$ cat src/rtl/conv_pkg.sv
// Shared definitions for the convolution frame scheduler.
//   - default image geometry
//   - FSM state encoding
//   - pix_addr(): linear SRAM address of pixel (row, col) in a w-wide image
package conv_pkg;

  localparam int DEF_IMG_W    = 32;
  localparam int DEF_IMG_H    = 32;
  localparam int DEF_NUM_FILT = 5;

  localparam logic [2:0] ST_IDLE      = 3'd0;
  localparam logic [2:0] ST_DIM_START = 3'd1;
  localparam logic [2:0] ST_FRM_START = 3'd2;
  localparam logic [2:0] ST_STREAM    = 3'd3;
  localparam logic [2:0] ST_GAP       = 3'd4;
  localparam logic [2:0] ST_DIM_END   = 3'd5;
  localparam logic [2:0] ST_DONE      = 3'd6;

  function automatic logic [31:0] pix_addr(input logic [31:0] row,
                                           input logic [31:0] col,
                                           input logic [31:0] w);
    return row * w + col;
  endfunction

endpackage

$ cat src/rtl/conv_sched_pos_cnt.sv
// Nested position counter for the frame scheduler.
//   col  : 0..IMG_W-1, advances on adv_pix
//   row  : 0..IMG_H-1, advances when col wraps; both wrap to 0 after the
//          last pixel so the next frame starts at address 0
//   filt : 0..NUM_FILT-1, advances on adv_filt
//   clr  : synchronous clear of all three counters (wins over advance)
//   last_col/last_row/last_filt : terminal-count flags
module conv_sched_pos_cnt #(
  parameter int IMG_W    = 32,
  parameter int IMG_H    = 32,
  parameter int NUM_FILT = 5,
  parameter int CW       = (IMG_W > 1) ? $clog2(IMG_W) : 1,
  parameter int RW       = (IMG_H > 1) ? $clog2(IMG_H) : 1
) (
  input  logic          clk,
  input  logic          rst_n,
  input  logic          clr,
  input  logic          adv_pix,
  input  logic          adv_filt,
  output logic [CW-1:0] col,
  output logic [RW-1:0] row,
  output logic [2:0]    filt,
  output logic          last_col,
  output logic          last_row,
  output logic          last_filt
);

  assign last_col  = (col  == CW'(IMG_W - 1));
  assign last_row  = (row  == RW'(IMG_H - 1));
  assign last_filt = (filt == 3'(NUM_FILT - 1));

  always_ff @(posedge clk or negedge rst_n) begin
    if (!rst_n) begin
      col  <= '0;
      row  <= '0;
      filt <= '0;
    end else if (clr) begin
      col  <= '0;
      row  <= '0;
      filt <= '0;
    end else begin
      if (adv_pix) begin
        if (last_col) begin
          col <= '0;
          row <= last_row ? '0 : row + 1'b1;
        end else begin
          col <= col + 1'b1;
        end
      end
      if (adv_filt)
        filt <= last_filt ? '0 : filt + 1'b1;
    end
  end

endmodule

$ cat src/rtl/conv_frame_sched.sv
// Convolution frame scheduler: on start, replays the stored image NUM_FILT
// times from a sync-read SRAM (1-cycle latency) and generates the framing
// strobes for the conv layer.
//   clk, rst_n          : clock, async active-low reset
//   start, abort        : run request (sampled in IDLE), synchronous cancel
//   busy, done          : run in progress, one-cycle completion pulse
//   mem_rd_en, mem_addr : SRAM read port; mem_rd_data returns next cycle
//   ima, ena_in         : pixel and pixel-valid to the conv layer
//   frame_start_in, line_start_in, frame_end_in : per-frame strobes
//   frame_start_dim_in, frame_end_dim_in        : per-run strobes
//   dim_idx             : current filter index
// Optional macro CONV_SCHED_PERF_EN adds run_cycles[19:0]: busy-cycle count
// of the last completed run.
module conv_frame_sched
  import conv_pkg::*;
#(
  parameter int IMA      = 8,
  parameter int IMG_W    = DEF_IMG_W,
  parameter int IMG_H    = DEF_IMG_H,
  parameter int NUM_FILT = DEF_NUM_FILT,
  parameter int GAP      = 4,
  parameter int ADDR_W   = 10
) (
  input  logic              clk,
  input  logic              rst_n,
  input  logic              start,
  input  logic              abort,
  output logic              busy,
  output logic              done,
  output logic              mem_rd_en,
  output logic [ADDR_W-1:0] mem_addr,
  input  logic [IMA-1:0]    mem_rd_data,
  output logic [IMA-1:0]    ima,
  output logic              ena_in,
  output logic              frame_start_in,
  output logic              line_start_in,
  output logic              frame_end_in,
  output logic              frame_start_dim_in,
  output logic              frame_end_dim_in,
  output logic [2:0]        dim_idx
`ifdef CONV_SCHED_PERF_EN
  ,
  output logic [19:0]       run_cycles
`endif
);

  localparam int CW = (IMG_W > 1) ? $clog2(IMG_W) : 1;
  localparam int RW = (IMG_H > 1) ? $clog2(IMG_H) : 1;
  localparam int GW = (GAP > 1) ? $clog2(GAP) : 1;

  logic [2:0]    state, state_n;
  logic          drain;
  logic [GW-1:0] gapc;
  logic [CW-1:0] col;
  logic [RW-1:0] row;
  logic [2:0]    filt;
  logic          last_col, last_row, last_filt;
  logic          rd, frm_last, gap_last;
  logic          ena_q, ls_q, fe_q;

  // Reads are issued from FRM_START until the last pixel; STREAM then holds
  // one extra "drain" cycle so the final beat's data/strobes come out
  // before the FSM leaves the frame.
  assign rd       = (state == ST_FRM_START) || ((state == ST_STREAM) && !drain);
  assign frm_last = rd && last_col && last_row;
  assign gap_last = (state == ST_GAP) && (gapc == GW'(GAP - 1));

  always_comb begin
    state_n = state;
    if (abort) begin
      state_n = ST_IDLE;   // also blocks a same-cycle start in IDLE
    end else begin
      case (state)
        ST_IDLE:      if (start) state_n = ST_DIM_START;
        ST_DIM_START: state_n = ST_FRM_START;
        ST_FRM_START: state_n = ST_STREAM;
        ST_STREAM:    if (drain) state_n = last_filt ? ST_DIM_END : ST_GAP;
        ST_GAP:       if (gap_last) state_n = ST_FRM_START;
        ST_DIM_END:   state_n = ST_DONE;
        ST_DONE:      state_n = ST_IDLE;
        default:      state_n = ST_IDLE;
      endcase
    end
  end

  always_ff @(posedge clk or negedge rst_n) begin
    if (!rst_n) begin
      state <= ST_IDLE;
      drain <= 1'b0;
      gapc  <= '0;
      ena_q <= 1'b0;
      ls_q  <= 1'b0;
      fe_q  <= 1'b0;
    end else begin
      state <= state_n;
      if (abort || ((state == ST_STREAM) && drain))
        drain <= 1'b0;
      else if (frm_last)
        drain <= 1'b1;
      gapc  <= ((state == ST_GAP) && !gap_last && !abort) ? gapc + 1'b1 : '0;
      // Strobes ride one cycle behind the read so they align with SRAM data;
      // a read issued in the abort cycle is returned without a valid.
      ena_q <= rd && !abort;
      ls_q  <= rd && !abort && (col == '0);
      fe_q  <= frm_last && !abort;
    end
  end

  conv_sched_pos_cnt #(
    .IMG_W(IMG_W), .IMG_H(IMG_H), .NUM_FILT(NUM_FILT), .CW(CW), .RW(RW)
  ) u_pos (
    .clk      (clk),
    .rst_n    (rst_n),
    .clr      (abort || (state == ST_IDLE) || (state == ST_DONE)),
    .adv_pix  (rd && !abort),
    .adv_filt (gap_last && !abort),
    .col      (col),
    .row      (row),
    .filt     (filt),
    .last_col (last_col),
    .last_row (last_row),
    .last_filt(last_filt)
  );

  assign busy               = (state != ST_IDLE);
  assign done               = (state == ST_DONE);
  assign frame_start_dim_in = (state == ST_DIM_START);
  assign frame_end_dim_in   = (state == ST_DIM_END);
  assign frame_start_in     = (state == ST_FRM_START);
  assign mem_rd_en          = rd;
  assign mem_addr           = ADDR_W'(pix_addr(32'(row), 32'(col), 32'(IMG_W)));
  assign ima                = mem_rd_data;
  assign ena_in             = ena_q;
  assign line_start_in      = ls_q;
  assign frame_end_in       = fe_q;
  assign dim_idx            = filt;

`ifdef CONV_SCHED_PERF_EN
  // perf_cnt is 0 in the first busy cycle, so DONE latches perf_cnt+1.
  logic [19:0] perf_cnt;
  always_ff @(posedge clk or negedge rst_n) begin
    if (!rst_n) begin
      perf_cnt   <= '0;
      run_cycles <= '0;
    end else begin
      perf_cnt <= (state == ST_IDLE) ? '0 : perf_cnt + 1'b1;
      if (state == ST_DONE)
        run_cycles <= perf_cnt + 1'b1;
    end
  end
`else
  // No run-length counter in this build.
`endif

endmodule

$ cat config.mk
export PLATFORM = ihp-sg13g2
export DESIGN_NAME = conv_frame_sched
export DESIGN_NICKNAME = d
export VERILOG_FILES = /design/src/rtl/conv_pkg.sv /design/src/rtl/conv_sched_pos_cnt.sv /design/src/rtl/conv_frame_sched.sv
export SDC_FILE = /design/constraint.sdc
export NUM_CORES = 1
export LEC_CHECK = 0
export BUFFER_PORTS_ARGS = -buffer_cell sg13g2_buf_2
export CAP_MARGIN = 15
export CORE_AREA = 18 18 81 84
export DETAILED_ROUTE_END_ITERATION = 8
export DIE_AREA = 0 0 99 102
export PLACE_DENSITY = 0.84
export SLEW_MARGIN = 40
export SYNTH_ARGS = -nofsm -noshare
export SYNTH_HDL_FRONTEND = slang
export SYNTH_SLANG_ARGS = --single-unit
export TNS_END_PERCENT = 20
$ cat constraint.sdc
create_clock -name clk -period 3 [get_ports clk]
set_clock_uncertainty 0.05 [all_clocks]
set_input_delay 0.3 -clock clk [delete_from_list [all_inputs] [get_ports clk]]
set_output_delay 0.3 -clock clk [all_outputs]
set_load 0.01 [all_outputs]
==> out/metrics.yaml, run 1 <==
result_of_the_run: "complete, no violations"
leakage_power_nw: 110
tap-cell-count: 0
rsz0062_at_grt: "false"
timing.rr.end: "drain"
floorplan.initialDensity_pct: 52.2
total_track_usage_pct: 5.31
share_of_final_layout_standard_cells_stronger_than_drive_strength_1_pct: 20.4
gp_congestion: 0.497
die-height_microns: 102
yosysUniqueCellTypes: 27
clock_tree.buffer_depth: 2
fillers: 229
postRouteWirelength_microns: 3590
ant_nets: 0
critPathCapture: "mem_rd_en"
clk-insertion-delay-late_ns: 0.20
clock_tree.htree_level_count: 2
cap_violations: 0
grt_antenna_before_repair: 0
critical_path.endpoint_type: "output port"
number_of_setup_violations_in_the_final_report: 0
most_frequent_standard_cell_in_the_layout_excluding_fill_and_tap_cells: "buf_2"
crit_arrival_ns: 1.03
worst_case_reg_to_reg_path_depth: 4
timing.critical_path.from_type: "register"
syn_nets: 141
period_needed_ns: 1.38
design_area_sq_um: 2340
max_fanout_violation_count: 0
cts_num_sinks: 22
total_overflow_reported_by_the_global_router: 0
synth_warnings: 1
timing.final.max_slew_violations: 0
maxClockFrequency_ghz: 0.724
num_vias: 949
postLayoutCoreUtil_pct: 58.4
timing.critical_path.from: "state[2]"
root_buffer: "buf_2"
worst_reg_to_reg_setup_slack_ns: 1.68
worst-path-max-fanout: 6
remaining_drc_errors: 0
cts_resized: 0
tritoncts: "built"
critPathKind: "reg -> out"
regToRegStartpoint: "u_pos.col[0]"
nets: 169
ys_ff_latch: 22
netlist_instances: 129
tritoncts.num_buffers: 5
hpwlAfterDp_microns: 2800
buffers_inserted_during_post_cts_setup_optimization: 0
flow.area_growth_from_synthesis_pct: 12.0
clkTransAtPathRegs_ns: 0.07
worst_ep_required_time_ns: 2.65
detail_route.iter0.violations: 71
tightestPinTransition_ns: 0.255
timing.final.crit_share_pct: 46.0
post_drt_via_cell_ratio: 6.04
grt_max_degree: 9
timing.max_slew.rel_slack_pct: 89.8
drt-wirelength-per-cell_microns: 22.8
avgSynthCellArea_sq_um: 16.2
grt_pass1_vias: 909
synth.yosys.seq_area_share_pct: 51.5
vdd_drop_max_mv: 1.23
ioPinCount: 42
row_count: 17
drtPass1Iterations: 4
placedInstanceArea_sq_um: 2290
hp-class: "reg -> reg"
synth.cell_area_sq_um: 2090
commonest_non_fill_non_tap_cells_in_the_layout: "buf_2 (30), dfrbpq_1 (22), nor2_1 (17)"
powerDensity_nw_per_um2: 228
portBuffers: 25
cts_hold_repair.buffers: 0
diodes: 0
grt_pass1_wl_microns: 5770
setup_tns_ns: 0
timing.final.hold_violations: 0
core_area_sq_um: 4010
die_width_microns: 99
die_area_sq_um: 10100
power breakdown:
| group | switching, mW | internal [mW] |
|---|---|---|
| registers | 0.00206 | 0.400 |
| logic | 0.0245 | 0.0143 |
| clock network | 0.0593 | 0.0353 |
cell type report:
class                      count  area [sq um]  share of cell area (%)
multi-input combinational     88           884                    37.7
timing repair buffer          34           292                    12.5
clock inverter                 2          10.9                   0.465
clock buffer                   5          45.4                    1.94
sequential                    22          1080                    46.0
inverter                       6          32.7                    1.39
cell usage after synthesis:
| library cell | count | area [sq um] |
|---|---|---|
| or4_1 | 1 | 14.5 |
| o21ai_1 | 6 | 54.4 |
| xnor2_1 | 7 | 102 |
| a21oi_1 | 5 | 45.4 |
| nand2b_1 | 4 | 36.3 |
| nand3_1 | 4 | 36.3 |
| nor4_1 | 7 | 76.2 |
| or3_1 | 1 | 12.7 |
| inv_1 | 6 | 32.7 |
| nand3b_1 | 1 | 12.7 |
| xor2_1 | 3 | 43.5 |
| nand2b_2 | 1 | 14.5 |
| mux2_1 | 1 | 18.1 |
| nor4_2 | 1 | 21.8 |
| a21o_1 | 2 | 25.4 |
| buf_1 | 11 | 79.8 |
| nor2b_1 | 4 | 36.3 |
| and2_1 | 4 | 36.3 |
| nand2_1 | 7 | 50.8 |
| buf_2 | 2 | 18.1 |
| a221oi_1 | 1 | 14.5 |
| dfrbpq_1 | 22 | 1080 |
| nor3_1 | 5 | 45.4 |
| and3_1 | 1 | 12.7 |
| nand4_1 | 3 | 32.7 |
| or2_1 | 2 | 18.1 |
| nor2_1 | 17 | 123 |
worst max-delay path, cell delays in order, from the launching register on:
cell      delay, ns
dfrbpq_1       0.22
buf_1          0.11
nor2b_1        0.20
nand2_1        0.16
inv_1          0.05
buf_2          0.08
worst min-delay path by stage:
stage,start,to,depth (start not counted)
6_report,state[2],state[0],1
5_1_grt,rst_n,u_pos.col[4],1
4_1_cts,state[2],state[0],1
3_5_place_dp,state[2],state[0],1
3_3_place_gp,state[2],state[0],1
2_1_floorplan,gapc[0],gapc[0],1
per-stage QoR:
stage               hold slack (ns)  total power, mW  instances  worst slack [ns]
floorplan                     0.231            0.435        129              1.84
global placement              0.236            0.447        150              1.80
detailed placement            0.245            0.448        150              1.70
CTS                           0.256            0.538        157              1.63
global route                  0.279            0.555        157              1.50
finish                        0.260            0.535        157              1.62
logic make-up (layout without fill, tap and decap cells):
family / after synthesis / in the layout / synth area share (%)
flip-flops: 22 / 22 / 51.5
AO/OA/AOI/OAI: 14 / 14 / 6.68
buffers and inverters: 19 / 47 / 6.24
AND/OR/NAND/NOR: 63 / 63 / 27.8
XOR/XNOR: 10 / 10 / 6.94
multiplexers: 1 / 1 / 0.867
sequential cells by signal, indices dropped and copies added, names as in the netlist:
name / flops
line_start_in: 1
u_pos.col: 5
drain: 1
gapc: 2
u_pos.row: 5
frame_end_in: 1
state: 3
u_pos.filt: 3
ena_in: 1
routing by layer:
layer   share of wire [%]  up-vias  global-route usage, %  routed length [microns]
Metal1                  -      500                      -                        -
Metal2                 58      440                   14.3                     2070
Metal3                 41        9                   7.58                     1470
Metal4                1.1        0                      0                       39
Metal5                  0        -                      0                        0
Note: power is estimated with default switching activity, not from simulation.
==> inputs of run 2 (changes only) <==
--- a/config.mk
+++ b/config.mk
@@ -7,10 +7,9 @@
 export LEC_CHECK = 0
 export BUFFER_PORTS_ARGS = -buffer_cell sg13g2_buf_2
 export CAP_MARGIN = 15
-export CORE_AREA = 18 18 81 84
+export CORE_UTILIZATION = 51
 export DETAILED_ROUTE_END_ITERATION = 8
-export DIE_AREA = 0 0 99 102
-export PLACE_DENSITY = 0.84
+export PLACE_DENSITY = 0.81
 export SLEW_MARGIN = 40
 export SYNTH_ARGS = -nofsm -noshare
 export SYNTH_HDL_FRONTEND = slang
==> constraint.sdc (replaced) <==
create_clock -name clk -period 1.32 [get_ports clk]
set_clock_uncertainty 0.05 [all_clocks]
set_input_delay 0.132 -clock clk [delete_from_list [all_inputs] [get_ports clk]]
set_output_delay 0.132 -clock clk [all_outputs]
set_load 0.01 [all_outputs]
==> run 2 against run 1 <==
Net effect:
- critical path depth decreased by 1
- wire length decreased by 1.0%
- sequential share of layout area is 0.32 points lower
- combinational power rose by 130%
- sequential cell count unchanged
- setup slack worse by 1.5 ns
- die area is 2.9% lower
- utilization increased by 3.1 points
- global-route usage grew 0.25 points
==> out/metrics.yaml, run 2 (synthesis results as in run 1) <==
result_of_the_run: "complete, no violations"
pre_cts_ws_ns: 0.141  # -1.56 ns
detail_route.iter0.violations: 45  # -37%
cts_num_sinks: 22  # unchanged
floorplan.initialDensity_pct: 54.6  # +2.4 points
remaining_drc_errors: 0  # unchanged
worst-path-max-fanout: 7  # +1
leakage_power_nw: 101  # -8.7%
clk-insertion-delay-late_ns: 0.20  # about the same
timing.final.hold_violations: 0  # unchanged
cell_with_the_most_instances_on_the_worst_path: "nand4_1"
maxClockFrequency_ghz: 0.833
timing.critical_path.from_type: "register"
tritoncts: "built"
grt_max_degree: 9  # unchanged
rsz0062_at_grt: "false"
tritoncts.num_buffers: 5  # unchanged
hpwlAfterDp_microns: 2840  # +1.4%
core_area_sq_um: 3830  # -4.4%
powerDensity_nw_per_um2: 516  # +130%
die_width_microns: 99.0  # about the same
metal4_wirelength_microns: 70  # +79%
grt_pass1_vias: 935  # +2.9%
period_needed_ns: 1.20
nets: 171  # +1.2%
root_buffer: "buf_2"
critPathKind: "reg -> reg"
critPathSlowestCell: "dfrbpq_1"
ordered_cell_list_for_the_critical_path: "nand4_1, nor4_2, nand4_1, a221oi_1"
number_of_setup_violations_in_the_final_report: 0  # unchanged
hp-class: "in -> async"
clock_tree.htree_level_count: 2  # unchanged
worst_ep_required_time_ns: 1.34  # -1.31 ns
setup_tns_ns: 0  # unchanged
cap_violations: 0  # unchanged
ioPinCount: 42  # unchanged
timing.max_slew.rel_slack_pct: 91.4  # +1.6 points
cts_resized: 0  # unchanged
buffers_inserted_during_post_cts_setup_optimization: 0  # unchanged
drtPass1Iterations: 4  # unchanged
wl_metal3_microns: 1430  # -3.2%
flow.area_growth_from_synthesis_pct: 12.7
ant_nets: 0  # unchanged
portBuffers: 25  # unchanged
worst_slack_ns: 0.119  # -1.50 ns
sum_of_routed_wire_segments_on_metal2_microns: 2050  # -0.87%
cts_hold_repair.buffers: 0  # unchanged
crit_arrival_ns: 1.22  # +0.19 ns
die_area_sq_um: 9810  # -2.9%
num_vias: 938  # -1.2%
drt-wirelength-per-cell_microns: 22.3  # -2.2%
commonest_non_fill_non_tap_cells_in_the_layout: "buf_2 (31), dfrbpq_1 (22), nor2_1 (17)"
clkTransAtPathRegs_ns: 0.07  # about the same
die-height_microns: 99.0  # -2.9%
post_drt_via_cell_ratio: 5.90  # -2.4%
grt_antenna_before_repair: 0  # unchanged
grt_pass1_wl_microns: 5800  # +0.50%
max_fanout_violation_count: 0  # unchanged
tightestPinTransition_ns: 0.216  # -0.0391 ns
critical_path.endpoint_type: "register"
gp_congestion: 0.466  # -6.2%
tap-cell-count: 0  # unchanged
total_overflow_reported_by_the_global_router: 0  # unchanged
row_count: 16  # -1
registers_with_the_highest_flip_flop_counts: "u_pos.col x5, u_pos.row x5"
most_frequent_standard_cell_in_the_layout_excluding_fill_and_tap_cells: "buf_2"
postLayoutCoreUtil_pct: 61.6  # +3.1 points
clock_tree.buffer_depth: 2  # unchanged
post-layout-total-power_mw: 1.22  # +130%
vdd_drop_max_mv: 1.95  # +58%
share_of_final_layout_standard_cells_stronger_than_drive_strength_1_pct: 20.8  # +0.37 points
postRouteWirelength_microns: 3550  # -1.0%
timing.final.crit_share_pct: 91.0
max_stage_delay_ns: 0.27  # +0.05 ns
timing.final.max_slew_violations: 0  # unchanged
total_track_usage_pct: 5.55  # +0.25 points
diodes: 0  # unchanged
[run 2: cell count changes in the layout (fill, tap and decap cells not counted)]
cell   previous run  this run
buf_2            30        31
buf_1             9        10
[run 2: final cells by class]
type | instances | area [sq um]
Clock inverter | 2 | 10.9
Multi-Input combinational cell | 88 | 884
Timing Repair Buffer | 36 | 308
Inverter | 6 | 32.7
Fill cell | 206 | 1470
Sequential cell | 22 | 1080
Clock buffer | 5 | 45.4
[run 2: critical path: cells and delay by family, from the launching register on]
family	cells	cell delay, ns
AO/OA/AOI/OAI	1	0.15
flip-flops	1	0.27
AND/OR/NAND/NOR	3	0.60
[run 2: final timing paths]
path,start,to,slack [ns],depth (start not counted)
setup / recovery,u_pos.col[0],drain,0.12,4
hold / removal,rst_n,gapc[1],0.12,1
setup reg to reg,u_pos.col[0],drain,0.12,4
hold reg to reg,gapc[0],gapc[0],0.28,1
max in group asynchronous,rst_n,u_pos.col[2],0.81,2
min in group clk,start,state[0],0.13,5
[run 2: stage by stage]
step | hold slack [ns] | cells | area [sq um]
global route | 0.0995 | 159 | 2360
floorplan | 0.179 | 129 | 2090
CTS | 0.118 | 159 | 2360
finish | 0.117 | 159 | 2360
detailed placement | 0.214 | 152 | 2300
global placement | 0.214 | 152 | 2300
[run 2: power breakdown]
group | switching, mW | internal [mW] | total (mW)
registers | 0.00615 | 0.908 | 0.915
logic | 0.0542 | 0.0338 | 0.0880
clock network | 0.135 | 0.0802 | 0.215
[run 2: layer usage]
metal,GRT usage (%),up-vias,part of all wire [%]
Metal3,7.70,22,40
Metal1,-,503,-
Metal2,15.5,413,58
Metal4,0.0510,0,2.0
Metal5,0,-,0
==> inputs of run 3 (changes only) <==
--- a/config.mk
+++ b/config.mk
@@ -7,6 +7,7 @@
 export LEC_CHECK = 0
 export BUFFER_PORTS_ARGS = -buffer_cell sg13g2_buf_2
 export CAP_MARGIN = 15
+export CORE_MARGIN = 20
 export CORE_UTILIZATION = 51
 export DETAILED_ROUTE_END_ITERATION = 8
 export PLACE_DENSITY = 0.81
==> run 3 against run 2 <==
Net effect:
- critical path depth stayed put
- largest cell class unchanged
- critical endpoint unchanged
- via count is 4.1% higher
- clock-buffer cell count stayed put
- critical path type unchanged
- wire length is 5.0% higher
==> out/metrics.yaml, run 3 (synthesis results as in run 1) <==
result_of_the_run: "complete, no violations"
buffers_inserted_during_post_cts_setup_optimization: 0  # unchanged
grt_max_degree: 9  # unchanged
clk-insertion-delay-late_ns: 0.20  # about the same
cap_violations: 0  # unchanged
core_area_sq_um: 3860  # +0.76%
cts_num_sinks: 22  # unchanged
number_of_setup_violations_in_the_final_report: 0  # unchanged
critPathKind: "reg -> reg"
row_count: 16  # unchanged
hpwlAfterDp_microns: 2910  # +2.4%
maxClockFrequency_ghz: 0.812  # -2.5%
worst_ep_required_time_ns: 1.33  # about the same
cell_type_group_with_the_largest_total_delay_on_the_critical_path: "simple AND/OR/NAND/NOR gates"
max_stage_delay_ns: 0.27  # about the same
tritoncts.num_buffers: 5  # unchanged
clock_tree.buffer_depth: 2  # unchanged
period_needed_ns: 1.23  # +0.0304 ns
die-height_microns: 104  # +5.0%
placedInstanceArea_sq_um: 2310  # +0.24%
drt-wirelength-per-cell_microns: 23.3  # +4.3%
fillers: 198  # -3.9%
timing.max_slew.rel_slack_pct: 90.7  # -0.75 points
grt_antenna_before_repair: 0  # unchanged
num_vias: 976  # +4.1%
hp-class: "in -> async"
critical_path.n_buffers_inverters: 0  # unchanged
postLayoutCoreUtil_pct: 61.4  # -0.13 points
design_area_sq_um: 2370  # +0.54%
tightestPinTransition_ns: 0.234  # +0.0188 ns
vdd_drop_max_mv: 3.95  # +100%
root_buffer: "buf_2"
drtPass1Iterations: 4  # unchanged
detail_route.iter0.violations: 108  # +140%
floorplan.initialDensity_pct: 54.2  # -0.41 points
grt_pass1_vias: 960  # +2.7%
nets: 172  # +0.58%
total_overflow_reported_by_the_global_router: 0  # unchanged
cts_resized: 0  # unchanged
remaining_drc_errors: 0  # unchanged
powerDensity_nw_per_um2: 518  # +0.31%
registers_with_the_highest_flip_flop_counts: "u_pos.col x5, u_pos.row x5"
stdcell_count: 160  # +0.63%
multi_input_comb_area_sq_um: 884  # unchanged
die_width_microns: 104  # +5.0%
timing.critical_path.from_type: "register"
gp_congestion: 0.497  # +6.8%
placed_cells: 152  # unchanged
postRouteWirelength_microns: 3730  # +5.0%
die_area_sq_um: 10800  # +10%
total_track_usage_pct: 5.05  # -0.50 points
metal3_usage_in_global_routing_pct: 6.69  # -1.0 points
ordered_cell_list_for_the_critical_path: "nand4_1, nor4_2, nand4_1, a221oi_1"
use_metal2_pct: 14.4  # -1.0 points
flow.area_growth_from_synthesis_pct: 13.4
clock_tree.htree_level_count: 2  # unchanged
critPathSlowestCell: "dfrbpq_1"
share_of_final_layout_standard_cells_stronger_than_drive_strength_1_pct: 20.6  # -0.13 points
commonest_non_fill_non_tap_cells_in_the_layout: "buf_2 (30), dfrbpq_1 (22), nor2_1 (17)"
ant_nets: 0  # unchanged
crit_arrival_ns: 1.24  # +0.02 ns
post_drt_via_cell_ratio: 6.10  # +3.4%
most_frequent_standard_cell_in_the_layout_excluding_fill_and_tap_cells: "buf_2"
portBuffers: 25  # unchanged
clkTransAtPathRegs_ns: 0.07  # about the same
tap-cell-count: 0  # unchanged
sequential_cell_area_sq_um: 1080  # unchanged
critical_path.endpoint_type: "register"
timing.final.hold_violations: 0  # unchanged
worst_reg_to_reg_setup_slack_ns: 0.09  # -0.03 ns
grt_busiest_layer: "Metal2"
tritoncts: "built"
ioPinCount: 42  # unchanged
leakage_power_nw: 104  # +3.0%
max_fanout_violation_count: 0  # unchanged
post-layout-total-power_mw: 1.23  # +0.85%
timing.final.max_slew_violations: 0  # unchanged
worst-path-max-fanout: 7  # unchanged
grtUsagemetal4_pct: 0.182  # +0.13 points
timing.final.crit_share_pct: 93.3  # +2.3 points
grt_pass1_wl_microns: 5920  # +2.1%
cell_with_the_most_instances_on_the_worst_path: "nand4_1"
diodes: 0  # unchanged
hold_ws_ns: 0.122  # +0.00450 ns
cts_hold_repair.buffers: 0  # unchanged
## run 3: cell count changes in the layout (fill, tap and decap cells not counted), sizes merged
cell  before  now
buf       41   42
## run 3: per-layer routing
layer / routed length (microns) / up-vias
Metal1: - / 506
Metal4: 143 / 2
Metal3: 1500 / 38
Metal2: 2070 / 430
Metal5: 5 / -
## run 3: power breakdown
group | internal, mW | switching, mW
clock network | 0.0804 | 0.142
logic | 0.0351 | 0.0557
registers | 0.907 | 0.00712
## run 3: worst paths after layout
path	start	end	cells after the start
min	rst_n	u_pos.col[4]	1
min reg2reg	gapc[0]	gapc[0]	1
max	u_pos.col[0]	drain	4
max in group asynchronous	rst_n	gapc[1]	2
max reg2reg	u_pos.col[0]	drain	4
min in group clk	start	state[0]	5
## run 3: worst register-to-register path, delay by kind of cell, from the launching register on
kind	cells	stage delay, ns
AOI/OAI and AO/OA	1	0.15
DFF	1	0.27
and+or+nand+nor	3	0.62
## run 3: through the flow
step | TNS (ns) | setup slack (ns)
final | 0 | 0.0886
after global routing | -0.00419 | -0.00419
after CTS | 0 | 0.0744
after detailed placement | 0 | 0.0957
after global placement | 0 | 0.197
after floorplan | 0 | 0.160
## run 3: final cells by class
class                   count  share of cell area (%)
clock buffers               5                    1.91
flip-flops and latches     22                    45.4
multi-input cells          88                    37.3
clock inverters             2                   0.459
inverters                   6                    1.38
repair buffers             37                    13.5
